===== src/rtl/mem_load_align_if.sv =====
// Bundle of the load-request, memory-read and response channels of mem_load_align.
// The slave modport is the formatter's view. The master modport is the view of
// whatever drives requests, models the memory and consumes responses.
interface mem_load_align_if #(
  parameter int ADDR_W = 32
);
  // Load request channel.
  logic              req_valid;
  logic              req_ready;
  logic [ADDR_W-1:0] req_addr;
  logic [1:0]        req_size;
  logic              req_unsigned;

  // Data-memory read port.
  logic              mem_rd_en;
  logic [ADDR_W-1:0] mem_rd_addr;
  logic [31:0]       mem_rd_data;

  // Writeback response channel.
  logic              rsp_valid;
  logic              rsp_ready;
  logic [31:0]       rsp_data;
  logic              rsp_err;

  modport slave (
    input  req_valid, req_addr, req_size, req_unsigned, mem_rd_data, rsp_ready,
    output req_ready, mem_rd_en, mem_rd_addr, rsp_valid, rsp_data, rsp_err
  );

  modport master (
    output req_valid, req_addr, req_size, req_unsigned, mem_rd_data, rsp_ready,
    input  req_ready, mem_rd_en, mem_rd_addr, rsp_valid, rsp_data, rsp_err
  );
endinterface


===== src/rtl/mem_load_align.sv =====
// Load-data formatter between the data-memory read port and LSU writeback.
// It issues word-aligned reads, splits word-crossing loads into two reads when
// MISALIGN_EN=1, then extracts and extends the addressed bytes. The result is
// returned as a registered response.
module mem_load_align #(
  parameter bit MISALIGN_EN = 1'b1,
  parameter int ADDR_W      = 32
) (
  input  logic             clk,
  input  logic             rst_n,
  mem_load_align_if.slave  bus
);

  typedef enum logic [1:0] {IDLE, RD0, RD1, RESP} state_t;

  localparam logic [1:0] SIZE_B = 2'b00;
  localparam logic [1:0] SIZE_H = 2'b01;
  localparam logic [1:0] SIZE_W = 2'b10;

  state_t            state_q;
  logic              rsp_valid_q;
  logic [31:0]       rsp_data_q;
  logic              rsp_err_q;
  logic [1:0]        off_q;
  logic [1:0]        size_q;
  logic              unsigned_q;
  logic              split_q;
  logic [ADDR_W-1:0] word_q;
  logic [31:0]       lo_q;

  logic              accept;
  logic [1:0]        req_off;
  logic [ADDR_W-1:0] req_word;
  logic              is_err;
  logic              is_split;
  logic              rd_en;
  logic [ADDR_W-1:0] rd_addr;

  // The {hi,lo} pair is shifted down by the byte offset. Only the low byte,
  // half or word is kept, then extended.
  function automatic logic [31:0] format_load(input logic [31:0] hi,
                                              input logic [31:0] lo,
                                              input logic [1:0]  off,
                                              input logic [1:0]  size,
                                              input logic        uns);
    logic [31:0] sh;
    logic        sgn;
    sh = 32'({hi, lo} >> {off, 3'b000});
    case (size)
      SIZE_B: begin
        sgn = ~uns & sh[7];
        format_load = {{24{sgn}}, sh[7:0]};
      end
      SIZE_H: begin
        sgn = ~uns & sh[15];
        format_load = {{16{sgn}}, sh[15:0]};
      end
      default: format_load = sh;
    endcase
  endfunction

  assign req_off       = bus.req_addr[1:0];
  assign req_word      = {bus.req_addr[ADDR_W-1:2], 2'b00};
  assign bus.req_ready = (state_q == IDLE) && rst_n;
  assign accept        = bus.req_valid && bus.req_ready;

  // Classify the offered request as error, split or aligned.
  always_comb begin
    // NOTE: every output of an always_comb gets a default first, so no path can leave it unassigned and infer a latch.
    is_err   = 1'b0;
    is_split = 1'b0;
    case (bus.req_size)
      SIZE_B: ;
      SIZE_H: begin
        if (MISALIGN_EN) is_split = (req_off == 2'b11);
        else             is_err   = req_off[0];
      end
      SIZE_W: begin
        if (MISALIGN_EN) is_split = (req_off != 2'b00);
        else             is_err   = (req_off != 2'b00);
      end
      default: is_err = 1'b1;
    endcase
  end

  // The first read fires combinationally on acceptance. A split load's second
  // read fires from RD0 at the next word, wrapping modulo 2^ADDR_W.
  always_comb begin
    rd_en   = 1'b0;
    rd_addr = '0;
    if (accept && !is_err) begin
      rd_en   = 1'b1;
      rd_addr = req_word;
    end else if (rst_n && (state_q == RD0) && split_q) begin
      rd_en   = 1'b1;
      rd_addr = word_q + ADDR_W'(4);
    end
  end

  assign bus.mem_rd_en   = rd_en;
  assign bus.mem_rd_addr = rd_addr;
  assign bus.rsp_valid   = rsp_valid_q;
  assign bus.rsp_data    = rsp_data_q;
  assign bus.rsp_err     = rsp_err_q;

  // Load FSM: latch the request, collect one or two read words, then hold the response until it is taken.
  always_ff @(posedge clk) begin
    // NOTE: sequential state uses non-blocking assignments only, so every register samples pre-edge values.
    if (!rst_n) begin
      state_q     <= IDLE;
      rsp_valid_q <= 1'b0;
      rsp_data_q  <= '0;
      rsp_err_q   <= 1'b0;
      off_q       <= '0;
      size_q      <= '0;
      unsigned_q  <= 1'b0;
      split_q     <= 1'b0;
      word_q      <= '0;
      lo_q        <= '0;
    end else begin
      case (state_q)
        IDLE: begin
          if (accept) begin
            off_q      <= req_off;
            size_q     <= bus.req_size;
            unsigned_q <= bus.req_unsigned;
            split_q    <= is_split;
            word_q     <= req_word;
            if (is_err) begin
              state_q     <= RESP;
              rsp_valid_q <= 1'b1;
              rsp_err_q   <= 1'b1;
              rsp_data_q  <= '0;
            end else begin
              state_q <= RD0;
            end
          end
        end
        RD0: begin
          if (split_q) begin
            lo_q    <= bus.mem_rd_data;
            state_q <= RD1;
          end else begin
            rsp_data_q  <= format_load(32'h0, bus.mem_rd_data, off_q, size_q, unsigned_q);
            rsp_err_q   <= 1'b0;
            rsp_valid_q <= 1'b1;
            state_q     <= RESP;
          end
        end
        RD1: begin
          rsp_data_q  <= format_load(bus.mem_rd_data, lo_q, off_q, size_q, unsigned_q);
          rsp_err_q   <= 1'b0;
          rsp_valid_q <= 1'b1;
          state_q     <= RESP;
        end
        default: begin
          if (bus.rsp_ready) begin
            rsp_valid_q <= 1'b0;
            state_q     <= IDLE;
          end
        end
      endcase
    end
  end

endmodule


===== src/flat_wrapper.sv =====
// flat-port wrapper written by rule: the top's interface ports become plain ports
module mem_load_align_flat 
#(
  parameter bit MISALIGN_EN = 1'b1,
  parameter int ADDR_W      = 32
)
  (clk, rst_n, bus_req_valid, bus_req_addr, bus_req_size, bus_req_unsigned, bus_mem_rd_data, bus_rsp_ready, bus_req_ready, bus_mem_rd_en, bus_mem_rd_addr, bus_rsp_valid, bus_rsp_data, bus_rsp_err);
  mem_load_align_if #(.ADDR_W(ADDR_W)) bus_i ();
  input  logic clk;
  input  logic rst_n;
  input wire logic [$bits(bus_i.req_valid)-1:0] bus_req_valid;
  input wire logic [$bits(bus_i.req_addr)-1:0] bus_req_addr;
  input wire logic [$bits(bus_i.req_size)-1:0] bus_req_size;
  input wire logic [$bits(bus_i.req_unsigned)-1:0] bus_req_unsigned;
  input wire logic [$bits(bus_i.mem_rd_data)-1:0] bus_mem_rd_data;
  input wire logic [$bits(bus_i.rsp_ready)-1:0] bus_rsp_ready;
  output wire logic [$bits(bus_i.req_ready)-1:0] bus_req_ready;
  output wire logic [$bits(bus_i.mem_rd_en)-1:0] bus_mem_rd_en;
  output wire logic [$bits(bus_i.mem_rd_addr)-1:0] bus_mem_rd_addr;
  output wire logic [$bits(bus_i.rsp_valid)-1:0] bus_rsp_valid;
  output wire logic [$bits(bus_i.rsp_data)-1:0] bus_rsp_data;
  output wire logic [$bits(bus_i.rsp_err)-1:0] bus_rsp_err;
  assign bus_i.req_valid = bus_req_valid;
  assign bus_i.req_addr = bus_req_addr;
  assign bus_i.req_size = bus_req_size;
  assign bus_i.req_unsigned = bus_req_unsigned;
  assign bus_i.mem_rd_data = bus_mem_rd_data;
  assign bus_i.rsp_ready = bus_rsp_ready;
  assign bus_req_ready = bus_i.req_ready;
  assign bus_mem_rd_en = bus_i.mem_rd_en;
  assign bus_mem_rd_addr = bus_i.mem_rd_addr;
  assign bus_rsp_valid = bus_i.rsp_valid;
  assign bus_rsp_data = bus_i.rsp_data;
  assign bus_rsp_err = bus_i.rsp_err;
  mem_load_align #(.MISALIGN_EN(MISALIGN_EN), .ADDR_W(ADDR_W)) u_core (.clk(clk), .rst_n(rst_n), .bus(bus_i));
endmodule

===== config.mk =====
export PLATFORM = ihp-sg13g2
export DESIGN_NAME = mem_load_align_flat
export DESIGN_NICKNAME = d
export VERILOG_FILES = /design/src/rtl/mem_load_align_if.sv /design/src/rtl/mem_load_align.sv /design/src/flat_wrapper.sv
export SDC_FILE = /design/constraint.sdc
export NUM_CORES = 1
export LEC_CHECK = 0
export ABC_AREA = 0
export BUFFER_PORTS_ARGS = -buffer_cell sg13g2_buf_2
export CAP_MARGIN = 20
export CORE_ASPECT_RATIO = 0.5
export CORE_MARGIN = 25
export CORE_UTILIZATION = 45
export DETAILED_ROUTE_END_ITERATION = 8
export MAX_ROUTING_LAYER = Metal4
export PLACE_DENSITY_LB_ADDON = 0.3
export SYNTH_ARGS = -nofsm -noshare
export SYNTH_HDL_FRONTEND = slang
export SYNTH_SLANG_ARGS = --single-unit

===== constraint.sdc =====
create_clock -name clk -period 1.45 [get_ports clk]
set_clock_uncertainty 0.05 [all_clocks]
set_input_delay 0.2175 -clock clk [delete_from_list [all_inputs] [get_ports clk]]
set_output_delay 0.2175 -clock clk [all_outputs]
set_load 0.01 [all_outputs]

After elaboration in Yosys (flattened, before gate mapping)
Index checks and enable logic that the tools add are counted.

$add $sub $neg: 1. Bitwise operators: 5. Reductions and logical operators: 17. Mux-type cells: 23. Equality and inequality tests: 9. Shifts and indexed selects: 2.

Operators by type and width (number): 32-bit 2-to-1 mux (5); 32-bit one-hot mux with 2 select lines (2); 32-bit one-hot mux with 3 select lines (1); 64-bit by 5-bit right shift with 32-bit output (1); 32-bit by 3-bit adder with 32-bit output, second input constant (1); 32-bit by 5-bit right shift with 32-bit output (1); 1-bit 2-to-1 mux (8); 4-bit AND reduction (2); 2-bit by 1-bit equality test with 1-bit output, second input constant (3); 2-bit equality test, second input constant (3); 2-bit zero test (3); 2-bit 2-to-1 mux (3); 1-bit one-hot mux with 3 select lines (2); 2-bit one-hot mux with 3 select lines (1); 2-bit AND reduction (3); 1-bit logical AND (5); 1-bit bitwise AND (4); 2-bit inequality test, second input constant (2); 4-bit nonzero test (1); 3-bit nonzero test (1); 3-bit OR reduction (1); 2-bit by 1-bit inequality test with 1-bit output, second input constant (1); 1-bit one-hot mux with 2 select lines (1); 2-bit nonzero test (1); 1-bit inverter (1).

Register bits after elaboration: 104.

Depth between registers and ports, before layout
Gate-level depths: netlist (run 1).

Word-level depth: 5. Mapped depth: 10.

Worst setup path before layout (run 1)
Ideal clock, no wire load.

Kind: register to output. From: register u_core.word_q[14]. To: output bus_mem_rd_addr[30]. Required time: 1.183 ns. Cell stages (with the launch flop): 8. Arrival: 1.051 ns. Path buffers: 2. Path slack: 0.131 ns. Path through: dfrbpq_1 > nand4_1 > or4_1 > buf_4 > buf_16 > nor4_2 > xnor2_1 > o21ai_1.

Cells in the longest elaborated chain, start to end: 3.

Ends and longest elaborated chain: start, declared (line mem_load_align.sv:28) `logic [ADDR_W-1:0] word_q;`; start signal, assigned (line mem_load_align.sv:128) `word_q <= req_word;`; 32-bit by 3-bit adder with 32-bit output (line mem_load_align.sv:96) `rd_addr = word_q + ADDR_W'(4);`; 32-bit 2-to-1 mux (line mem_load_align.sv:94) `end else if (rst_n && (state_q == RD0) && split_q) begin`; 32-bit 2-to-1 mux (line mem_load_align.sv:91) `if (accept && !is_err) begin`; end, declared (line flat_wrapper.sv:19) `output wire logic [$bits(bus_i.mem_rd_addr)-1:0] bus_mem_rd_addr;`.

No other way between the ends.

Final worst setup path (run 1)
From: register u_core.word_q[6]. To: output bus_mem_rd_addr[30].

Same word-level chain as after synthesis.

==> results by group, run 1 <==
Final layout
  • Non-Filler Instances: 1115
  • Antenna Cells: 0
  • Sequential cell area: 0.005111 mm2
  • Fill cells: 1513
  • Proportion of layout cells with a drive suffix above 1: 22.96%
  • Final #Nets: 1180
  • Area of the multi-input gates: 0.006590 mm2
  • Area grow syn2layout: 27.23%

Worst setup path
  • Setup CP Type: reg -> out
  • CP Capture Type: output pin
  • Worst setup SP type: register
  • Crit path largest cell delay: 0.23 ns
  • Critical Path AT: 1.45 ns
  • CP max stage cell: and4_2
  • CP dominant cell by count: buf_2
  • CP Data Required Time: 1.18 ns
  • R2R depth: 7
  • Critical path peak fanout: 4
  • Crit-path cells: and4_2 > nand3_1 > buf_2 > nor4_2 > xnor2_1 > o21ai_1 > buf_2

Synthesis
  • Syn avg cell area: 16.65 um2
  • Seq/Total Area, Yosys: 39.44%
  • Yosys top cell by area: dfrbpq_1
  • Synth top area share: 39.44%
  • Synth warnings: 1
  • Post-Syn Instances: 776
  • Synthesized area: 0.01292 mm2
  • Top flip-flop cell by instance count after synthesis: dfrbpq_1
  • Synthesized flop and latch total: 104
  • Distinct cells, synth: 42
  • Most area-consuming cells after synthesis: dfrbpq_1 (39%), mux2_1 (16%), and2_1 (4.7%)

Floorplan
  • Initial Util: 46.13%
  • I/O pin total: 139
  • Row count: 31
  • Placeable Area: 0.02801 mm2
  • Die height: 169.8 um
  • DIE AREA: 0.04918 mm2
  • Die Width: 289.6 um
  • Tap Cells: 0

STA
  • Fin crit share: 118.5%
  • Worst slew margin: 90.97%
  • Number of max-slew violations in the final report: 0
  • Max-fanout violation count: 1
  • # setup viols final: 31
  • Fmax achieved: 582.2 MHz
  • Worst slew pin tran: 0.2264 ns
  • Final worst setup slack: -0.2677 ns
  • Minimum clock period: 1.718 ns
  • RSZ-0062 raised after global routing: true
  • Final Hold Vio Count: 0

Placed design
  • Detailed Place HPWL: 23160 um
  • Port Buffers: 136
  • Place WS: -0.02733 ns
  • Placed Cells: 1068
  • Placer Congestion: 0.6422

Route
  • WL Metal3: 10580 um
  • Wire length on Metal2: 17730 um
  • DR top layer: Metal4
  • DRC errors left: 0
  • Metal4 wire length: 696 um
  • Routed WL: 29010 um
  • Routed vias: 6265
  • WL/cell: 26.02 um
  • Via density: 5.619
  • Initial DRC Count: 389
  • Antenna-violating nets left: 0
  • Router iterations before antenna repair: 4

Pwr
  • Leakage power total: 828.1 nW
  • Max IR drop VDD: 13.80 mV
  • Total power draw: 7.750 mW
  • Pwr/cell area: 471.4 mW/mm2

Clock tree
  • Clock transition at path regs: 0.03 ns
  • H-tree Lvls: 4
  • Clock sinks: 104
  • CTS Root Cell: buf_8
  • CTS tree: built
  • Worst skew pair latency: 0.30 ns
  • Clk buf depth: 2
  • Num CTS Buffers: 17

Global route
  • Vias in the first global route: 6436
  • Largest net degree at the start of global routing: 17
  • Antenna violations before repair: 0
  • Tot GR Track Use: 10.54%
  • Aggregate global routing overflow: 0
  • First-pass GRT wire length: 44290 um

Run status
  • Failing checks: max-fanout violations, negative setup slack
  • Status: complete, but fails checks

Hold path
  • Hold Path Stages: 3
  • Hold Crit Class: in -> reg

Run
  • Max-cap violations: 0
==> sequential cells by signal, summed over array words and instances (netlist names) <==
name / cells
u_core.bus.rsp_data: 32
u_core.lo_q: 32
u_core.word_q: 30
u_core.off_q: 2
u_core.size_q: 2
u_core.state_q: 2
u_core.bus.rsp_err: 1
u_core.bus.rsp_valid: 1
u_core.split_q: 1
u_core.unsigned_q: 1
==> cells by family (layout without fill, tap and decap cells) <==
family | Yosys count | count (layout) | share of synthesized area, %
AO/OA/AOI/OAI | 149 | 149 | 12.04
XOR/XNOR | 30 | 30 | 3.371
buffers and inverters | 119 | 354 | 10.07
flip-flops | 104 | 104 | 39.44
multiplexers | 114 | 114 | 16.18
other | 2 | 106 | 0.1124
AND/OR/NAND/NOR | 258 | 258 | 18.79
==> cell usage after synthesis, types with 5 or more instances <==
| library cell | n |
|---|---|
| mux2_1 | 112 |
| dfrbpq_1 | 104 |
| and2_1 | 67 |
| o21ai_1 | 65 |
| nand2_1 | 57 |
| inv_1 | 38 |
| a21oi_1 | 30 |
| nand3_1 | 27 |
| nor3_1 | 26 |
| buf_1 | 25 |
| a22oi_1 | 24 |
| xnor2_1 | 22 |
| buf_4 | 21 |
| buf_2 | 18 |
| a221oi_1 | 17 |
| buf_8 | 15 |
| nor2b_1 | 13 |
| a21oi_2 | 11 |
| nand2b_1 | 10 |
| nor2_1 | 10 |
| or4_1 | 8 |
| xor2_1 | 8 |
| or2_1 | 7 |
| nor4_2 | 6 |
| and3_1 | 5 |
==> worst paths after layout <==
path,endpoint,slack (ns),from
hold / removal,u_core.unsigned_q$_SDFFE_PN0P_,0.05,bus_req_unsigned
setup reg to reg,u_core.bus.rsp_data[4]$_SDFFE_PN0P_,0.09,u_core.state_q[1]$_SDFFE_PN0P_
hold reg to reg,u_core.bus.rsp_data[14]$_SDFFE_PN0P_,0.26,u_core.bus.rsp_data[14]$_SDFFE_PN0P_
setup / recovery,bus_mem_rd_addr[30],-0.27,u_core.word_q[6]$_SDFFE_PN0P_
==> layout make-up <==
cell class,count,share of cell area (%)
clock buffers,17,4.558
tie cells,106,4.680
flip-flops and latches,104,31.09
clock inverters,8,0.2649
multi-input cells,551,40.09
repair buffers,291,18.06
inverters,38,1.258
==> cell usage in the layout, fill, tap and decap left out, drive strengths merged, types with 22 or more instances in the layout <==
cell type	synthesis	routed
xnor2	22	22
a22oi	24	24
inv	38	46
buf	81	308
and2	67	67
a21oi	41	41
nand2	59	59
tiehi	1	104
dfrbpq	104	104
nand3	27	27
o21ai	65	65
nor3	27	27
mux2	113	113
==> report_power, final <==
part	switching, mW	internal (mW)
Clock	0.873	1.67
Combinational	0.541	0.518
Sequential	0.0639	4.08
Total	1.48	6.27
==> worst max-delay path: cells and delay by family, from the launching register on <==
| kind | cells | cell delay, ns |
|---|---|---|
| and+or+nand+nor | 3 | 0.52 |
| DFF | 1 | 0.19 |
| xor gates and xnor gates | 1 | 0.10 |
| AOI/OAI and AO/OA | 1 | 0.11 |
| buffers and inverters | 2 | 0.24 |
==> per-stage QoR <==
stage	util [%]	area, um2	setup TNS [ns]	hold WS [ns]
5_1_grt	58.69	16440	-8.534	0.03657
3_5_place_dp	53.69	15040	-0.03403	0.2597
6_report	58.69	16440	-5.278	0.05071
4_1_cts	58.19	16300	-5.652	0.03649
2_1_floorplan	-	13680	0	0.2370
3_3_place_gp	53.69	15040	0	0.2441
==> layer usage <==
metal	up-vias	track usage [%]
Metal3	136	10.23
Metal2	2792	21.31
Metal4	0	0.1856
Metal1	3337	-
Metal5	-	-
==> repair_timing <==
action,in CTS,in global routing
gates resized for setup,41,22
hold endpoints to repair,0,0
pin swaps,32,21
endpoints found under the setup margin,31,60
hold buffers,0,0
setup buffers,22,7
Note: power is estimated with default switching activity, not from simulation.
==> run 2: changes to the inputs <==
Settings changed: ABC_AREA 0 to 1.
==> results by group, run 2 <==
Global route
  • Largest net degree at the start of global routing: 17 (unchanged)
  • Vias in the first global route: 7246 (+13%)
  • Tot GR Track Use: 12.27% (+1.7 points)
  • First-pass GRT wire length: 47840 um (+8.0%)
  • Aggregate global routing overflow: 0 (unchanged)
  • Antenna violations before repair: 0 (unchanged)

Floorplan
  • Die Width: 278.7 um (-3.8%)
  • Placeable Area: 0.02499 mm2 (-11%)
  • I/O pin total: 139 (unchanged)
  • Die height: 164.3 um (-3.2%)
  • Initial Util: 47.08% (+0.95 points)
  • DIE AREA: 0.04580 mm2 (-6.9%)
  • Tap Cells: 0 (unchanged)
  • Row count: 29 (-6.5%)

Final layout
  • Area grow syn2layout: 41.31%
  • Most frequent cells in the layout: o21ai_1 (204), buf_1 (163), buf_2 (159)
  • Antenna Cells: 0 (unchanged)
  • Proportion of layout cells with a drive suffix above 1: 21.82% (-1.1 points)
  • Final instance area: 0.01663 mm2 (+1.1%)
  • Most common cell after layout, fill and taps aside: o21ai_1
  • Non-Filler Instances: 1338 (+20%)
  • Final #Nets: 1396 (+18%)

Synthesis
  • Synth cell count leaders: o21ai_1 (204), a21oi_1 (145), nand2_1 (132)
  • Synthesized area: 0.01177 mm2 (-8.9%)
  • Seq/Total Area, Yosys: 43.30% (+3.9 points)
  • Yosys top cell by area: dfrbpq_1
  • Synthesized flop and latch total: 104 (unchanged)
  • Synth warnings: 1 (unchanged)
  • Post-Syn Instances: 918 (+18%)
  • Synth top area share: 43.30% (+3.9 points)
  • Distinct cells, synth: 23 (-45%)
  • Most common cell in the netlist: o21ai_1
  • Most area-consuming cells after synthesis: dfrbpq_1 (43%), o21ai_1 (16%), a21oi_1 (11%)
  • Syn avg cell area: 12.82 um2 (-23%)
  • Top flip-flop cell by instance count after synthesis: dfrbpq_1

STA
  • Number of max-slew violations in the final report: 0 (unchanged)
  • Hold Worst Slack: 0.04567 ns (-0.005034 ns)
  • Fmax achieved: 461.2 MHz (-21%)
  • Minimum clock period: 2.168 ns (+0.4505 ns)
  • Worst slew pin tran: 0.2456 ns (+0.01914 ns)
  • Final Hold Vio Count: 0 (unchanged)
  • Max-fanout violation count: 1 (unchanged)
  • Fin crit share: 149.5% (+31 points)
  • RSZ-0062 raised after global routing: true
  • Worst slew margin: 90.21% (-0.76 points)
  • Final worst setup slack: -0.7182 ns (-0.4505 ns)
  • # setup viols final: 39 (+26%)

Worst setup path
  • Critical path peak fanout: 6 (+2)
  • Setup CP Type: reg -> out
  • CP Data Required Time: 1.18 ns (about the same)
  • CP Capture Type: output pin
  • Worst setup SP type: register
  • Critical Path AT: 1.90 ns (+0.45 ns)

Route
  • DRC errors left: 0 (unchanged)
  • DR top layer: Metal4
  • Antenna-violating nets left: 0 (unchanged)
  • WL/cell: 23.47 um (-9.8%)
  • Wire length on Metal2: 18000 um (+1.5%)
  • Routed vias: 7537 (+20%)
  • Initial DRC Count: 552 (+42%)
  • Router iterations before antenna repair: 4 (unchanged)
  • Routed WL: 31400 um (+8.2%)
  • Metal4 wire length: 1743 um (+150%)
  • WL Metal3: 11650 um (+10%)
  • Via density: 5.633 (+0.25%)

Clock tree
  • CTS tree: built
  • Clk buf depth: 2 (unchanged)
  • Clock sinks: 104 (unchanged)
  • Worst skew pair latency: 0.30 ns (about the same)
  • CTS Root Cell: buf_8
  • Clock transition at path regs: 0.03 ns (about the same)
  • Num CTS Buffers: 17 (unchanged)
  • H-tree Lvls: 4 (unchanged)

Pwr
  • Max IR drop VDD: 16.25 mV (+18%)
  • Pwr/cell area: 539.7 mW/mm2 (+14%)
  • Leakage power total: 629.4 nW (-24%)

Placed design
  • Port Buffers: 136 (unchanged)
  • Placed Cells: 1267 (+19%)
  • Detailed Place HPWL: 24730 um (+6.8%)
  • Placed inst area: 0.01483 mm2 (-1.4%)
  • Placer Congestion: 0.6338 (-1.3%)

Run status
  • Status: complete, but fails checks
  • Failing checks: max-fanout violations, negative setup slack

Run
  • Max-cap violations: 0 (unchanged)

Hold path
  • Hold Crit Class: in -> reg
[run 2: metrics by stage]
| stage | utilization, % | setup slack (ns) | power, mW | TNS [ns] |
|---|---|---|---|---|
| after floorplan | - | -0.2957 | 5.280 | -3.138 |
| after global placement | 59.32 | -0.3054 | 6.012 | -7.223 |
| after detailed placement | 59.32 | -0.3874 | 6.054 | -7.488 |
| after CTS | 64.53 | -0.6453 | 8.773 | -13.03 |
| after global routing | 66.53 | -0.8649 | 9.340 | -19.28 |
| final | 66.53 | -0.7182 | 8.973 | -12.81 |
[run 2: layer usage]
metal	vias to the layer above	global-route usage [%]
Metal1	3887	-
Metal2	3326	24.50
Metal3	324	12.06
Metal4	0	0.2989
Metal5	-	-
[run 2: final timing paths]
| kind | slack, ns | to | cells past startpoint | start |
|---|---|---|---|---|
| setup / recovery | -0.72 | bus_mem_rd_addr[28] | 14 | u_core.word_q[3]$_SDFFE_PN0P_ |
| hold / removal | 0.05 | u_core.word_q[24]$_SDFFE_PN0P_ | 3 | bus_req_addr[24] |
| setup reg to reg | -0.06 | u_core.bus.rsp_data[4]$_SDFFE_PN0P_ | 13 | u_core.state_q[1]$_SDFFE_PN0P_ |
| hold reg to reg | 0.24 | u_core.bus.rsp_err$_SDFFE_PN0P_ | 2 | u_core.bus.rsp_err$_SDFFE_PN0P_ |
[run 2: kinds of logic (layout without fill, tap and decap cells)]
kind of cell | Yosys count | in the layout | share of synthesized area, %
AOI/OAI and AO/OA | 373 | 373 | 29.34
and+or+nand+nor | 262 | 262 | 17.80
buffers and inverters | 177 | 493 | 9.438
DFF | 104 | 104 | 43.30
other | 2 | 106 | 0.1234
[run 2: worst max-delay path: stages (launching register included)]
cell and delay, ns:
dfrbpq_2 0.19, nand2_2 0.07, nor3_2 0.09, nand4_1 0.16, nor3_2 0.11, nand3_1 0.15, nor3_2 0.11, nand3_1 0.09
buf_4 0.11, nor3_2 0.09, buf_8 0.11, buf_1 0.08, a21oi_2 0.06, o21ai_1 0.09, buf_2 0.10
[run 2: repair_timing]
item / 4_1_cts / 5_1_grt
pin swaps: 12 / 23
hold buffers: 0 / 0
resized for setup: 57 / 66
endpoints found under the setup margin: 35 / 68
setup buffers: 30 / 28
[run 2: cell type report]
class                      count  area [um2]
inverter                     109       644.1
clock inverter                 8       43.55
sequential                   104        5108
multi-input combinational    635        5777
timing repair buffer         352        3485
fill                        1279        8366
tie                          106       769.3
clock buffer                  24       800.2
[run 2: power by group]
part / internal, mW / switching (mW) / total (mW)
clock: 1.72 / 0.917 / 2.64
combinational: 0.846 / 1.08 / 1.93
sequential: 4.29 / 0.119 / 4.41
